$ cat src/rtl/if_fetch_buffer.sv
// rtl/if_fetch_buffer.sv - instruction fetch stage with a small decoupling queue toward decode
module if_fetch_buffer #(
  parameter int          DEPTH = 4,
  parameter logic [31:0] NOOP  = 32'h47ff041f
) (
  input  logic                     clock,
  input  logic                     reset,
  input  logic [63:0]              Icache_data_out,
  input  logic                     Icache_valid_out,
  input  logic                     ex_take_branch,
  input  logic [63:0]              ex_target_pc,
  input  logic                     id_ready,
  output logic [63:0]              proc2Icache_addr,
  output logic [31:0]              if_inst_out,
  output logic [63:0]              if_pc_out,
  output logic [63:0]              if_npc_out,
  output logic                     if_valid_out,
  output logic [$clog2(DEPTH):0]   if_count
);

  localparam int PW = $clog2(DEPTH);
  localparam int CW = PW + 1;

  logic [63:0]   fetch_pc_q, fetch_pc_d;
  logic [PW-1:0] head_q, head_d;
  logic [PW-1:0] tail_q, tail_d;
  logic [CW-1:0] count_q, count_d;
  logic [31:0]   inst_q [DEPTH];
  logic [63:0]   pc_q   [DEPTH];

  logic          pop;
  logic [CW:0]   free;
  logic [1:0]    push;
  logic [31:0]   sel_inst;
  logic [PW-1:0] tail_p1;

  // Low address bits of a redirect target are forced to zero, so they are never read.
  logic unused_target_bits;
  assign unused_target_bits = &{1'b0, ex_target_pc[1:0]};

  assign pop      = if_valid_out && id_ready;
  // A slot vacated by this cycle's pop is usable by this cycle's push.
  assign free     = (CW+1)'(DEPTH) - {1'b0, count_q} + (CW+1)'(pop);
  assign sel_inst = fetch_pc_q[2] ? Icache_data_out[63:32] : Icache_data_out[31:0];
  assign tail_p1  = tail_q + PW'(1);

  // Push decision and fetch PC advance, in redirect > miss > dual > single priority.
  always_comb begin
    push       = 2'd0;
    fetch_pc_d = fetch_pc_q;
    if (ex_take_branch) begin
      fetch_pc_d = {ex_target_pc[63:2], 2'b00};
    end else if (!Icache_valid_out) begin
      push = 2'd0;
    end else if (!fetch_pc_q[2] && (free >= (CW+1)'(2))) begin
      push       = 2'd2;
      fetch_pc_d = fetch_pc_q + 64'd8;
    end else if (free >= (CW+1)'(1)) begin
      push       = 2'd1;
      fetch_pc_d = fetch_pc_q + 64'd4;
    end
  end

  // Queue pointer and occupancy bookkeeping; a redirect empties the queue.
  always_comb begin
    head_d  = head_q + PW'(pop);
    tail_d  = tail_q + PW'(push);
    count_d = count_q + CW'(push) - CW'(pop);
    if (ex_take_branch) begin
      head_d  = '0;
      tail_d  = '0;
      count_d = '0;
    end
  end

  // Control state registers; reset outranks a redirect.
  always_ff @(posedge clock) begin
    if (reset) begin
      fetch_pc_q <= 64'd0;
      head_q     <= '0;
      tail_q     <= '0;
      count_q    <= '0;
    end else begin
      fetch_pc_q <= fetch_pc_d;
      head_q     <= head_d;
      tail_q     <= tail_d;
      count_q    <= count_d;
    end
  end

  // Queue storage; entries past the pointers are don't-care so no reset is needed.
  always_ff @(posedge clock) begin
    if (push != 2'd0) begin
      inst_q[tail_q] <= sel_inst;
      pc_q[tail_q]   <= fetch_pc_q;
    end
    if (push == 2'd2) begin
      inst_q[tail_p1] <= Icache_data_out[63:32];
      pc_q[tail_p1]   <= fetch_pc_q + 64'd4;
    end
  end

  // Head-of-queue presentation, substituting NOOP/zero while empty.
  always_comb begin
    if_valid_out     = (count_q != '0);
    if_count         = count_q;
    proc2Icache_addr = fetch_pc_q;
    if_inst_out      = NOOP;
    if_pc_out        = 64'd0;
    if_npc_out       = 64'd0;
    if (if_valid_out) begin
      if_inst_out = inst_q[head_q];
      if_pc_out   = pc_q[head_q];
      if_npc_out  = pc_q[head_q] + 64'd4;
    end
  end

endmodule

$ cat config.mk
export PLATFORM = ihp-sg13g2
export DESIGN_NAME = if_fetch_buffer
export DESIGN_NICKNAME = d
export VERILOG_FILES = /design/src/rtl/if_fetch_buffer.sv
export SDC_FILE = /design/constraint.sdc
export NUM_CORES = 1
export LEC_CHECK = 0
export BUFFER_PORTS_ARGS = -buffer_cell sg13g2_buf_4
export CAP_MARGIN = 20
export CORE_MARGIN = 24
export CORE_UTILIZATION = 40
export DETAILED_ROUTE_END_ITERATION = 6
export HOLD_SLACK_MARGIN = 0.1
export PLACE_DENSITY = 0.73
export SKIP_CTS_REPAIR_TIMING = 1
export SLEW_MARGIN = 10
export SYNTH_ARGS = -nofsm -noshare
export SYNTH_HDL_FRONTEND = slang
export SYNTH_SLANG_ARGS = --single-unit
$ cat constraint.sdc
create_clock -name clock -period 1.75 [get_ports clock]
set_input_delay 0.0875 -clock clock [delete_from_list [all_inputs] [get_ports clock]]
set_output_delay 0.0875 -clock clock [all_outputs]
set_load 0.05 [all_outputs]
Word-level counts from Yosys, hierarchy flattened
Memory sizes are Yosys's and may differ from the RTL's. A register that Yosys moved wholly into a read port is not among the register bits.
Cells that the tools add are included.
- RAM bits: 384
- output and inout port bits: 228
- memories: 2
- word-level logic and storage cells: 49
- register bits after elaboration: 71
- memory list (memory ; depth ; bits a word ; read ports ; clocked after Yosys merged registers in ; write ports ; line ; RTL):
    pc_q ; 4 ; 64 ; 1 ; 1 ; 2 ; 29 ; logic [63:0] pc_q [DEPTH];
    inst_q ; 4 ; 32 ; 1 ; 1 ; 2 ; 28 ; logic [31:0] inst_q [DEPTH];
- equal/unequal tests: 1
- add/sub/neg operators: 10
- reduce and logical (&&, ||, !) cells: 11
- muxes and demuxes: 18
- magnitude comparators: 2
- operators by type and width (cell ; number):
    $mux W64 ; 6
    $add A64 B3 Y64 const B ; 2
    $add A64 B4 Y64 const B ; 1
    $mux W32 ; 2
    $mux W2 ; 5
    $reduce_bool A2 Y1 ; 3
    $reduce_bool A3 Y1 ; 2
    $mux W1 ; 5
    $add A4 B1 Y4 ; 1
    $ge A4 B1 Y1 const B ; 1
    $ge A4 B2 Y1 const B ; 1
    $reduce_and A2 Y1 ; 2
    $sub A3 B3 Y4 const A ; 1
    $add A3 B2 Y3 ; 1
    $sub A3 B1 Y3 ; 1
    $add A2 B1 Y2 ; 1
    $add A2 B1 Y2 const B ; 1
    $add A2 B2 Y2 ; 1
    $eq A2 B2 Y1 const B ; 1
    $logic_and A1 B1 Y1 ; 2
    $reduce_or A2 Y1 ; 1
    $logic_not A1 Y1 ; 1

Logic depth before layout (Yosys ltp)
Gate-level depths: netlist of run 1.
- depth in word-level cells: 11
- mapped depth: 14
- mapped depth without buffers: 7

Worst setup path after synthesis of run 1
No wires, ideal clock.
- kind: reg-to-output
- start: reg head_q[0] (netlist name)
- end: out if_npc_out[63]
- path slack: -221 ps
- arrival time: 1884 ps
- path buffers: 6
- stages on the path, launching flop included: 14
- path through: dfrbpq_1 > buf_16 > buf_16 > buf_16 > buf_16 > mux4_1 > and3_1 > buf_1 > and4_1 > nand4_1 > buf_2 > nor4_1 > xnor2_1 > nor2_1
- RTL lines (item ; line ; RTL):
    to (decl) ; 16 ; output logic [63:0] if_npc_out,

==> results of run 1 <==
-- power by group --
group | internal, mW | total [mW] | switching, mW
clock network | 5.44 | 8.45 | 3.01
logic | 1.89 | 3.65 | 1.76
registers | 15.8 | 16.3 | 0.564
total | 23.1 | 28.4 | 5.33
-- cell usage in the layout (no fill, tap or decap), drive strengths merged --
cell type,n
a21o,7
a21oi,87
a221oi,1
a22oi,19
and2,118
and3,17
and4,17
buf,873
dfrbpq,445
dlygate4sd3,128
inv,36
mux2,410
mux4,94
nand2,140
nand2b,6
nand3,43
nand3b,2
nand4,43
nor2,103
nor2b,23
nor3,38
nor4,23
o21ai,120
or2,40
or3,2
or4,3
tiehi,445
tielo,6
xnor2,59
xor2,52
-- cells by family after synthesis --
| kind of cell | synth area share (%) |
|---|---|
| other | 0.03223 |
| AND/OR/NAND/NOR | 12.37 |
| buffers and inverters | 6.274 |
| flip-flops | 48.41 |
| XOR/XNOR | 3.578 |
| AO/OA/AOI/OAI | 4.858 |
| multiplexers | 24.47 |
-- worst register-to-register path, stage by stage (launching register included) --
cell and delay [ps]:
sg13g2_dfrbpq_1 250, sg13g2_nand3_1 180, sg13g2_nor3_2 130, sg13g2_buf_2 130, sg13g2_and3_2 170, sg13g2_and4_1 180
sg13g2_buf_2 120, sg13g2_nand4_1 140, sg13g2_xor2_1 140, sg13g2_o21ai_1 130
-- worst max-delay path by stage --
stage | start | end | cells after the start | slack, ps
floorplan | head_q[0]$_SDFF_PP0_ | if_npc_out[63] | 13 | -90
global placement | head_q[0]$_SDFF_PP0_ | if_npc_out[43] | 10 | -250
detailed placement | head_q[0]$_SDFF_PP0_ | if_npc_out[43] | 10 | -300
CTS | head_q[0]$_SDFF_PP0_ | if_npc_out[43] | 10 | -680
global route | head_q[0]$_SDFF_PP0_ | if_npc_out[43] | 14 | -790
finish | head_q[0]$_SDFF_PP0_ | if_npc_out[43] | 14 | -580
-- cell type report --
class	count	area (um^2)	share of cell area, %
tie	451	3273	5.319
inverter	36	203.2	0.3303
multi-input combinational	1467	20820	33.83
clock buffer	66	2972	4.830
timing repair buffer	935	12460	20.25
sequential	445	21810	35.44
-- Yosys cell counts (2+ instances only) --
library cell / n / area (um^2)
sg13g2_dfrbpq_1: 445 / 21800
sg13g2_mux2_1: 410 / 7439
sg13g2_buf_1: 155 / 1125
sg13g2_nand2_1: 140 / 1016
sg13g2_o21ai_1: 120 / 1089
sg13g2_and2_1: 118 / 1070
sg13g2_nor2_1: 100 / 725.8
sg13g2_buf_2: 99 / 898.1
sg13g2_mux4_1: 94 / 3582
sg13g2_a21oi_1: 87 / 789.3
sg13g2_xnor2_1: 59 / 856.4
sg13g2_xor2_1: 52 / 754.8
sg13g2_nand3_1: 43 / 390.1
sg13g2_nand4_1: 43 / 468.1
sg13g2_or2_1: 40 / 362.9
sg13g2_inv_1: 36 / 196.0
sg13g2_nor3_1: 36 / 326.6
sg13g2_nor2b_1: 23 / 208.7
sg13g2_a22oi_1: 19 / 206.1
sg13g2_and3_1: 17 / 215.9
sg13g2_and4_1: 17 / 246.8
sg13g2_nor4_1: 16 / 174.2
sg13g2_buf_4: 10 / 145.2
sg13g2_buf_8: 8 / 188.7
sg13g2_a21o_1: 7 / 88.91
sg13g2_nor4_2: 7 / 152.4
sg13g2_buf_16: 6 / 272.2
sg13g2_nand2b_1: 6 / 54.43
sg13g2_nor2_2: 3 / 32.66
sg13g2_or4_1: 3 / 43.55
sg13g2_nand3b_1: 2 / 25.40
sg13g2_nor3_2: 2 / 32.66
sg13g2_or3_1: 2 / 25.40
-- through the flow --
step,TNS [ps],hold WS (ps),instances,utilization (%)
floorplan,-486.5,196.4,2677,-
global placement,-9602,269.4,3170,49.18
detailed placement,-20440,275.7,3171,49.18
CTS,-52560,-91.66,3237,51.85
global route,-39950,102.1,3400,55.13
finish,-25650,141.2,3400,55.13
-- flip-flops by register name, indices dropped and copies added (netlist names) --
register / cells
inst_q: 128
tail_q: 2
pc_q: 248
proc2Icache_addr: 62
if_count: 3
head_q: 2
-- layer usage --
| metal | GRT usage, % | up-vias | share of wire, % |
|---|---|---|---|
| Metal4 | 0.1336 | 7 | 2.5 |
| Metal5 | 0 | - | 0.10 |
| Metal1 | - | 10120 | - |
| Metal2 | 22.89 | 9566 | 51 |
| Metal3 | 17.34 | 471 | 46 |
==> summary.json, run 1 <==
{
  "io_buffer_count": 352,
  "cts_buffer_depth": 3,
  "postRouteWirelength_um": 118900,
  "std_cell_rows": 88,
  "power.static_leakage_nw": 3664,
  "worstHoldEndpoint": "proc2Icache_addr[57]$_SDFFE_PP0P_",
  "die_height_um": 383.5,
  "timing.final.max_slew_violations": 0,
  "metal3RoutedLength_um": 55060,
  "layout.cell_area.non_filler_mm2": 0.06153,
  "timing.hold.worst.start": "ex_target_pc[57]",
  "gp_congestion": 0.5915,
  "syn_avg_cell_area_um2": 20.21,
  "drv_fanout": 0,
  "status": "finished, violations left",
  "path_cells": "buf_8 -> buf_8 -> mux4_1 -> nand4_1 -> buf_1 -> buf_1 -> buf_1 -> buf_1 -> buf_1 -> buf_1 -> buf_1 -> nor4_2 -> mux2_2 -> buf_4",
  "boundaryPins": 361,
  "unrepaired_setup_endpoints_after_global_routing": "true",
  "vias_per_cell": 5.931,
  "fin_crit_sh_pct": 132.9,
  "wl_metal2_um": 60760,
  "synth.ff_latch_count": 445,
  "wire_length_of_the_first_global_routing_pass_um": 168200,
  "design_power_total_mw": 28.42,
  "dominantRegCellSynth": "sg13g2_dfrbpq_1",
  "number_of_hold_slack_violations_in_the_final_timing_report": 0,
  "first_global_vias": 20787,
  "synth_warnings": 1,
  "worstReg2RegEnd": "proc2Icache_addr[57]$_SDFFE_PP0P_",
  "fin_nets": 3534,
  "grt_antenna_before_repair": 1,
  "ys_types": 36,
  "worst_r2r_path_depth": 9,
  "grt_start_max_net_pins": 9,
  "drc_violations_left": 0,
  "synth.cell_area_mm2": 0.04503,
  "clockRootBuffer": "sg13g2_buf_16",
  "worstSetupPathType": "register to output port",
  "cts-buffers-inserted": 65,
  "cp.required_ps": 1660,
  "maxClockFrequency_mhz": 429.8,
  "tap_cells": 0,
  "htree_levels": 3,
  "failed_checks": "setup timing",
  "cp_common_cell": "sg13g2_buf_1",
  "track_usage_pct": 9.969,
  "buffers_plus_inverters_on_the_worst_setup_path": 10,
  "timing.final.setup_violations": 113,
  "cap_violations": 0,
  "routed-wl-metal4_um": 2930,
  "timing.max_slew.rel_slack_pct": 85.99,
  "vdd_drop_max_mv": 7.289,
  "routed-via-count": 20164,
  "critical_path.top_delay_family": "buffers and inverters",
  "synth_cells": 2228,
  "worst_pin_slew_ps": 351.4,
  "cts_sinks": 445,
  "hpwl_after_detailed_placement_um": 93660,
  "share_of_post_route_cells_with_drive_strength_above_1_pct": 21.03,
  "die_w_um": 383.5,
  "antenna_cells_inserted": 0,
  "die_area_mm2": 0.1471,
  "critPathCaptureType": "output port",
  "min_period_ps": 2327,
  "worstReg2RegStart": "proc2Icache_addr[20]$_SDFFE_PP0P_",
  "clk_transition_reported_paths_ps": 20,
  "crit_path_max_incr_delay_ps": 260,
  "total_of_fill_cells_in_the_finished_design": 5678,
  "setup.worst_path.start_class": "register",
  "worstHoldPathType": "input pin to register",
  "timing.reg2reg.setup_slack_ps": 40,
  "worst_skew_pair.late_latency_ps": 290,
  "syn_to_final_growth_pct": 36.64,
  "pwr_density_cell_mw_per_mm2": 461.9,
  "dr.first_iter.drc_count": 1011,
  "drtAntennaViolNets": 0,
  "fin_worst_skew_ps": 6.929,
  "global_route.overflow_total": 0,
  "core_area_mm2": 0.1116,
  "wire_per_inst_um": 34.96,
  "final_critical_path_setup_slack_ps": -576.5,
  "crit_path_arrival_time_ps": 2240,
  "critPathMaxFanout": 8,
  "critical_path.slowest_cell": "sg13g2_mux4_1",
  "pre_cts_slack_ps": -304.6,
  "worst_hold_path.num_cells": 4,
  "sequential_element_share_of_the_synthesized_area_pct": 48.41,
  "drt_pre_antenna_iters": 5,
  "cts_tree": "built",
  "initial_standard_cell_utilization_of_the_core_pct": 40.35,
  "place_area_mm2": 0.05489
}
No activity file was read; power rests on OpenSTA's default activity.
==> run 2: changes to the inputs <==
SETUP_SLACK_MARGIN = 0.2   (was not set)
==> summary.json, run 2 (synthesized netlist as in run 1, its figures left out) <==
{
  "timing.critical_path.to": "if_npc_out[63]",
  "placedCellCount": 3210,
  "gp_congestion": 0.5883,
  "drc_violations_left": 0,
  "global_route.overflow_total": 0,
  "buffers_plus_inverters_on_the_worst_setup_path": 6,
  "status": "finished, violations left",
  "cts_tree": "built",
  "final_cell_mix": "445 x sg13g2_tiehi, 408 x sg13g2_mux2_1, 400 x sg13g2_dfrbpq_1, 359 x sg13g2_buf_1, 300 x sg13g2_buf_4",
  "initial_standard_cell_utilization_of_the_core_pct": 40.35,
  "critical_path.top_delay_family": "simple AND/OR/NAND/NOR gates",
  "critPathCaptureType": "output port",
  "track_usage_pct": 9.858,
  "final_cell_count_no_fill": 3620,
  "power.static_leakage_nw": 3462,
  "die_height_um": 383.5,
  "worst_r2r_path_depth": 13,
  "final_critical_path_setup_slack_ps": -682.7,
  "total_of_fill_cells_in_the_finished_design": 5104,
  "min_period_ps": 2433,
  "postRouteWirelength_um": 124900,
  "fin_nets": 3754,
  "htree_levels": 3,
  "vdd_drop_max_mv": 11.89,
  "path_cells": "buf_4 -> buf_16 -> buf_8 -> mux4_1 -> nand4_1 -> nor3_2 -> nand4_1 -> buf_4 -> nor4_2 -> buf_2 -> xnor2_1 -> nor2_2 -> buf_8",
  "drtAntennaViolNets": 0,
  "timing.final.setup_violations": 57,
  "vias_per_cell": 5.871,
  "io_buffer_count": 352,
  "hpwl_after_detailed_placement_um": 92940,
  "number_of_hold_slack_violations_in_the_final_timing_report": 0,
  "syn_to_final_growth_pct": 51.15,
  "largest_reg_flops": 248,
  "cap_violations": 0,
  "routed-via-count": 21254,
  "die_w_um": 383.5,
  "fin_worst_skew_ps": 9.558,
  "drv_fanout": 0,
  "unrepaired_setup_endpoints_after_global_routing": "true",
  "cp.required_ps": 1660,
  "timing.reg2reg.setup_slack_ps": 40,
  "wire_per_inst_um": 34.50,
  "worst_hold_path.num_cells": 5,
  "pre_cts_slack_ps": -574.2,
  "worstReg2RegEnd": "inst_q[0][9]$_DFFE_PP_",
  "grt_antenna_before_repair": 1,
  "clk_transition_reported_paths_ps": 30,
  "crit_path_arrival_time_ps": 2350,
  "worstSetupPathType": "register to output port",
  "drt_pre_antenna_iters": 4,
  "layout.cells.most_common": "sg13g2_tiehi",
  "pwr_density_cell_mw_per_mm2": 426.9,
  "tns_ps": -25310,
  "dr.first_iter.drc_count": 1036,
  "worst_pin_slew_ps": 331.8,
  "maxClockFrequency_mhz": 411.1,
  "timing.final.max_slew_violations": 0,
  "share_of_post_route_cells_with_drive_strength_above_1_pct": 27.13,
  "cp.depth": 13,
  "boundaryPins": 361,
  "setup.worst_path.start_class": "register",
  "wire_length_of_the_first_global_routing_pass_um": 166700,
  "core_area_mm2": 0.1116,
  "timing.hold.ws_ps": 151.0,
  "worstReg2RegStart": "if_count[2]$_SDFF_PP0_",
  "die_area_mm2": 0.1471,
  "cts_buffer_depth": 3,
  "worstHoldPathType": "input pin to register",
  "fin_crit_sh_pct": 139.0,
  "critPathLaunch": "head_q[0]$_SDFF_PP0_",
  "crit_path_max_incr_delay_ps": 290,
  "cts-buffers-inserted": 65,
  "grt_start_max_net_pins": 9,
  "clockRootBuffer": "sg13g2_buf_16",
  "critical_path.slowest_cell": "sg13g2_nand4_1",
  "antenna_cells_inserted": 0,
  "layout.cell_area.non_filler_mm2": 0.06807,
  "first_global_vias": 20790,
  "worst_skew_pair.late_latency_ps": 290,
  "largest_register": "pc_q",
  "critPathMaxFanout": 7,
  "failed_checks": "setup timing",
  "timing.max_slew.rel_slack_pct": 86.77,
  "tap_cells": 0,
  "place_area_mm2": 0.05541,
  "cts_sinks": 445,
  "std_cell_rows": 88
}
## run 2: worst min path at each step
stage / to / from / slack (ps)
global route: proc2Icache_addr[28]$_SDFFE_PP0P_ / ex_take_branch / 120
floorplan: proc2Icache_addr[31]$_SDFFE_PP0P_ / ex_target_pc[31] / 200
global placement: inst_q[0][20]$_DFFE_PP_ / inst_q[0][20]$_DFFE_PP_ / 270
detailed placement: proc2Icache_addr[17]$_SDFFE_PP0P_ / ex_target_pc[17] / 280
finish: proc2Icache_addr[28]$_SDFFE_PP0P_ / ex_take_branch / 150
CTS: proc2Icache_addr[17]$_SDFFE_PP0P_ / ex_target_pc[17] / -90
## run 2: cell type report
class	instances	area (um^2)	area share, %
clock buffers	66	2972	4.366
inverters	36	214.1	0.3145
multi-input cells	1467	21250	31.22
flip-flops and latches	445	21880	32.15
tie cells	451	3273	4.809
repair buffers	1155	18480	27.15
## run 2: where the power goes
group          total, mW  internal (mW)  switching [mW]
registers           16.4           15.8           0.601
clock network       8.49           5.44            3.04
logic               4.19           2.31            1.88
total               29.1           23.5            5.53
## run 2: per-stage QoR
stage	utilization, %	power, mW
2_1_floorplan	-	18.53
3_3_place_gp	49.65	19.66
3_5_place_dp	49.65	19.81
4_1_cts	52.31	28.24
5_1_grt	60.99	29.79
6_report	60.99	29.06
## run 2: tightest hold or removal path, cell delays in order
cell            delay [ps]
sg13g2_buf_4           100
sg13g2_nor2b_1          40
sg13g2_a22oi_1          60
sg13g2_or2_1            80
sg13g2_o21ai_1          40
## run 2: per-layer routing
layer	track usage (%)	wire length, um	vias up
Metal3	16.99	55850	569
Metal1	-	-	10545
Metal2	22.82	65250	10128
Metal5	0	97	-
Metal4	0.1393	3681	12
==> run 3: changes to the inputs <==
--- a/config.mk
+++ b/config.mk
@@ -6,11 +6,11 @@
 export NUM_CORES = 1
 export LEC_CHECK = 0
-export BUFFER_PORTS_ARGS = -buffer_cell sg13g2_buf_4
 export CAP_MARGIN = 20
 export CORE_MARGIN = 24
 export CORE_UTILIZATION = 40
 export DETAILED_ROUTE_END_ITERATION = 6
+export DONT_BUFFER_PORTS = 1
 export HOLD_SLACK_MARGIN = 0.1
-export PLACE_DENSITY = 0.73
+export PLACE_DENSITY = 0.69
 export SETUP_SLACK_MARGIN = 0.2
 export SKIP_CTS_REPAIR_TIMING = 1
==> constraint.sdc (replaced) <==
create_clock -name clock -period 1.75 [get_ports clock]
set_input_delay 0.35 -clock clock [delete_from_list [all_inputs] [get_ports clock]]
set_output_delay 0.35 -clock clock [all_outputs]
set_load 0.05 [all_outputs]
==> summary.json, run 3 (synthesized netlist as in run 1, its figures left out) <==
{
  "metal3RoutedLength_um": 54720,
  "buffers_plus_inverters_on_the_worst_setup_path": 4,
  "layout.cells.most_common": "sg13g2_tiehi",
  "fin_crit_sh_pct": 154.1,
  "cap_violations": 0,
  "total_of_fill_cells_in_the_finished_design": 5828,
  "status": "finished, violations left",
  "worstSetupPathType": "register to output port",
  "largest_register": "pc_q",
  "placedCellCount": 3146,
  "final_core_utilization_pct": 53.88,
  "die_w_um": 383.5,
  "routed-wl-metal4_um": 3753,
  "final_cell_count_no_fill": 3261,
  "global_route.overflow_total": 0,
  "crit_path_arrival_time_ps": 2350,
  "share_of_post_route_cells_with_drive_strength_above_1_pct": 19.84,
  "syn_to_final_growth_pct": 33.53,
  "cts_tree": "built",
  "gp_congestion": 0.5854,
  "number_of_hold_slack_violations_in_the_final_timing_report": 0,
  "wire_length_of_the_first_global_routing_pass_um": 167100,
  "routed-via-count": 19547,
  "critical_path.top_delay_family": "simple AND/OR/NAND/NOR gates",
  "power.static_leakage_nw": 3730,
  "layout.cell_area.non_filler_mm2": 0.06013,
  "worst_pin_slew_ps": 550.8,
  "die_height_um": 383.5,
  "grt_start_max_net_pins": 87,
  "cp.required_ps": 1400,
  "postRouteWirelength_um": 117000,
  "antenna_cells_inserted": 0,
  "initial_standard_cell_utilization_of_the_core_pct": 40.35,
  "core_area_mm2": 0.1116,
  "crit_path_max_incr_delay_ps": 290,
  "cts_buffer_depth": 3,
  "setup.worst_path.start_class": "register",
  "worst_skew_pair.late_latency_ps": 300,
  "unrepaired_setup_endpoints_after_global_routing": "true",
  "timing.final.setup_violations": 111,
  "clockRootBuffer": "sg13g2_buf_16",
  "drv_fanout": 1,
  "failed_checks": "fanout limit, setup timing",
  "htree_levels": 3,
  "path_cells": "buf_2 -> mux4_1 -> nand4_1 -> buf_4 -> or2_1 -> nor4_2 -> buf_2 -> nand4_1 -> buf_4 -> nor4_2 -> mux2_2",
  "hpwl_after_detailed_placement_um": 92880,
  "critPathCaptureType": "output port",
  "pwr_density_cell_mw_per_mm2": 469.8,
  "tap_cells": 0,
  "cts_sinks": 445,
  "final_cell_mix": "445 x sg13g2_tiehi, 409 x sg13g2_mux2_1, 404 x sg13g2_dfrbpq_1, 393 x sg13g2_buf_1, 243 x sg13g2_buf_8",
  "fin_worst_skew_ps": 18.27,
  "timing.max_slew.rel_slack_pct": 78.03,
  "io_buffer_count": 0,
  "final_critical_path_setup_slack_ps": -947.3,
  "fin_nets": 3394,
  "worstHoldPathType": "input pin to register",
  "wire_per_inst_um": 35.87,
  "drtAntennaViolNets": 0,
  "grt_antenna_before_repair": 0,
  "timing.reg2reg.setup_slack_ps": 70,
  "drc_violations_left": 0,
  "vias_per_cell": 5.994,
  "critical_path.slowest_cell": "sg13g2_mux2_2",
  "timing.final.max_slew_violations": 0,
  "min_period_ps": 2697,
  "vdd_drop_max_mv": 8.348,
  "dr.first_iter.drc_count": 956,
  "tns_ps": -49070,
  "boundaryPins": 361,
  "track_usage_pct": 9.949,
  "first_global_vias": 20280,
  "place_area_mm2": 0.05551,
  "pre_cts_slack_ps": -643.4,
  "wl_metal2_um": 58360,
  "cts-buffers-inserted": 65,
  "std_cell_rows": 88,
  "maxClockFrequency_mhz": 370.7,
  "critPathMaxFanout": 6,
  "timing.hold.ws_ps": 171.5,
  "die_area_mm2": 0.1471,
  "clk_transition_reported_paths_ps": 30,
  "largest_reg_flops": 248,
  "design_power_total_mw": 28.25,
  "drt_pre_antenna_iters": 5
}
## run 3: cell type report
cell class | count | area, um^2 | area share [%]
inverters | 36 | 203.2 | 0.3380
clock inverters | 2 | 12.70 | 0.02112
multi-input cells | 1467 | 20940 | 34.82
repair buffers | 795 | 10880 | 18.09
flip-flops and latches | 445 | 21870 | 36.38
clock buffers | 65 | 2948 | 4.903
tie cells | 451 | 3273 | 5.443
## run 3: final timing paths
check | startpoint | to | depth (start not counted)
min | ex_target_pc[21] | proc2Icache_addr[21]$_SDFFE_PP0P_ | 2
min reg2reg | pc_q[2][50]$_DFFE_PP_ | pc_q[2][50]$_DFFE_PP_ | 2
max | head_q[0]$_SDFF_PP0_ | if_npc_out[43] | 11
max reg2reg | proc2Icache_addr[16]$_SDFFE_PP0P_ | proc2Icache_addr[62]$_SDFFE_PP0P_ | 10
## run 3: power by group
group / internal, mW / total [mW] / switching, mW
registers: 15.8 / 16.3 / 0.560
clock network: 5.40 / 8.44 / 3.03
logic: 1.79 / 3.48 / 1.69
total: 23.0 / 28.3 / 5.28
## run 3: layer usage
layer	vias up	global-route usage, %	part of all wire (%)
Metal1	9840	-	-
Metal2	9190	23.17	50
Metal3	505	16.90	47
Metal4	12	0.2700	3.2
Metal5	-	0.03683	0.12
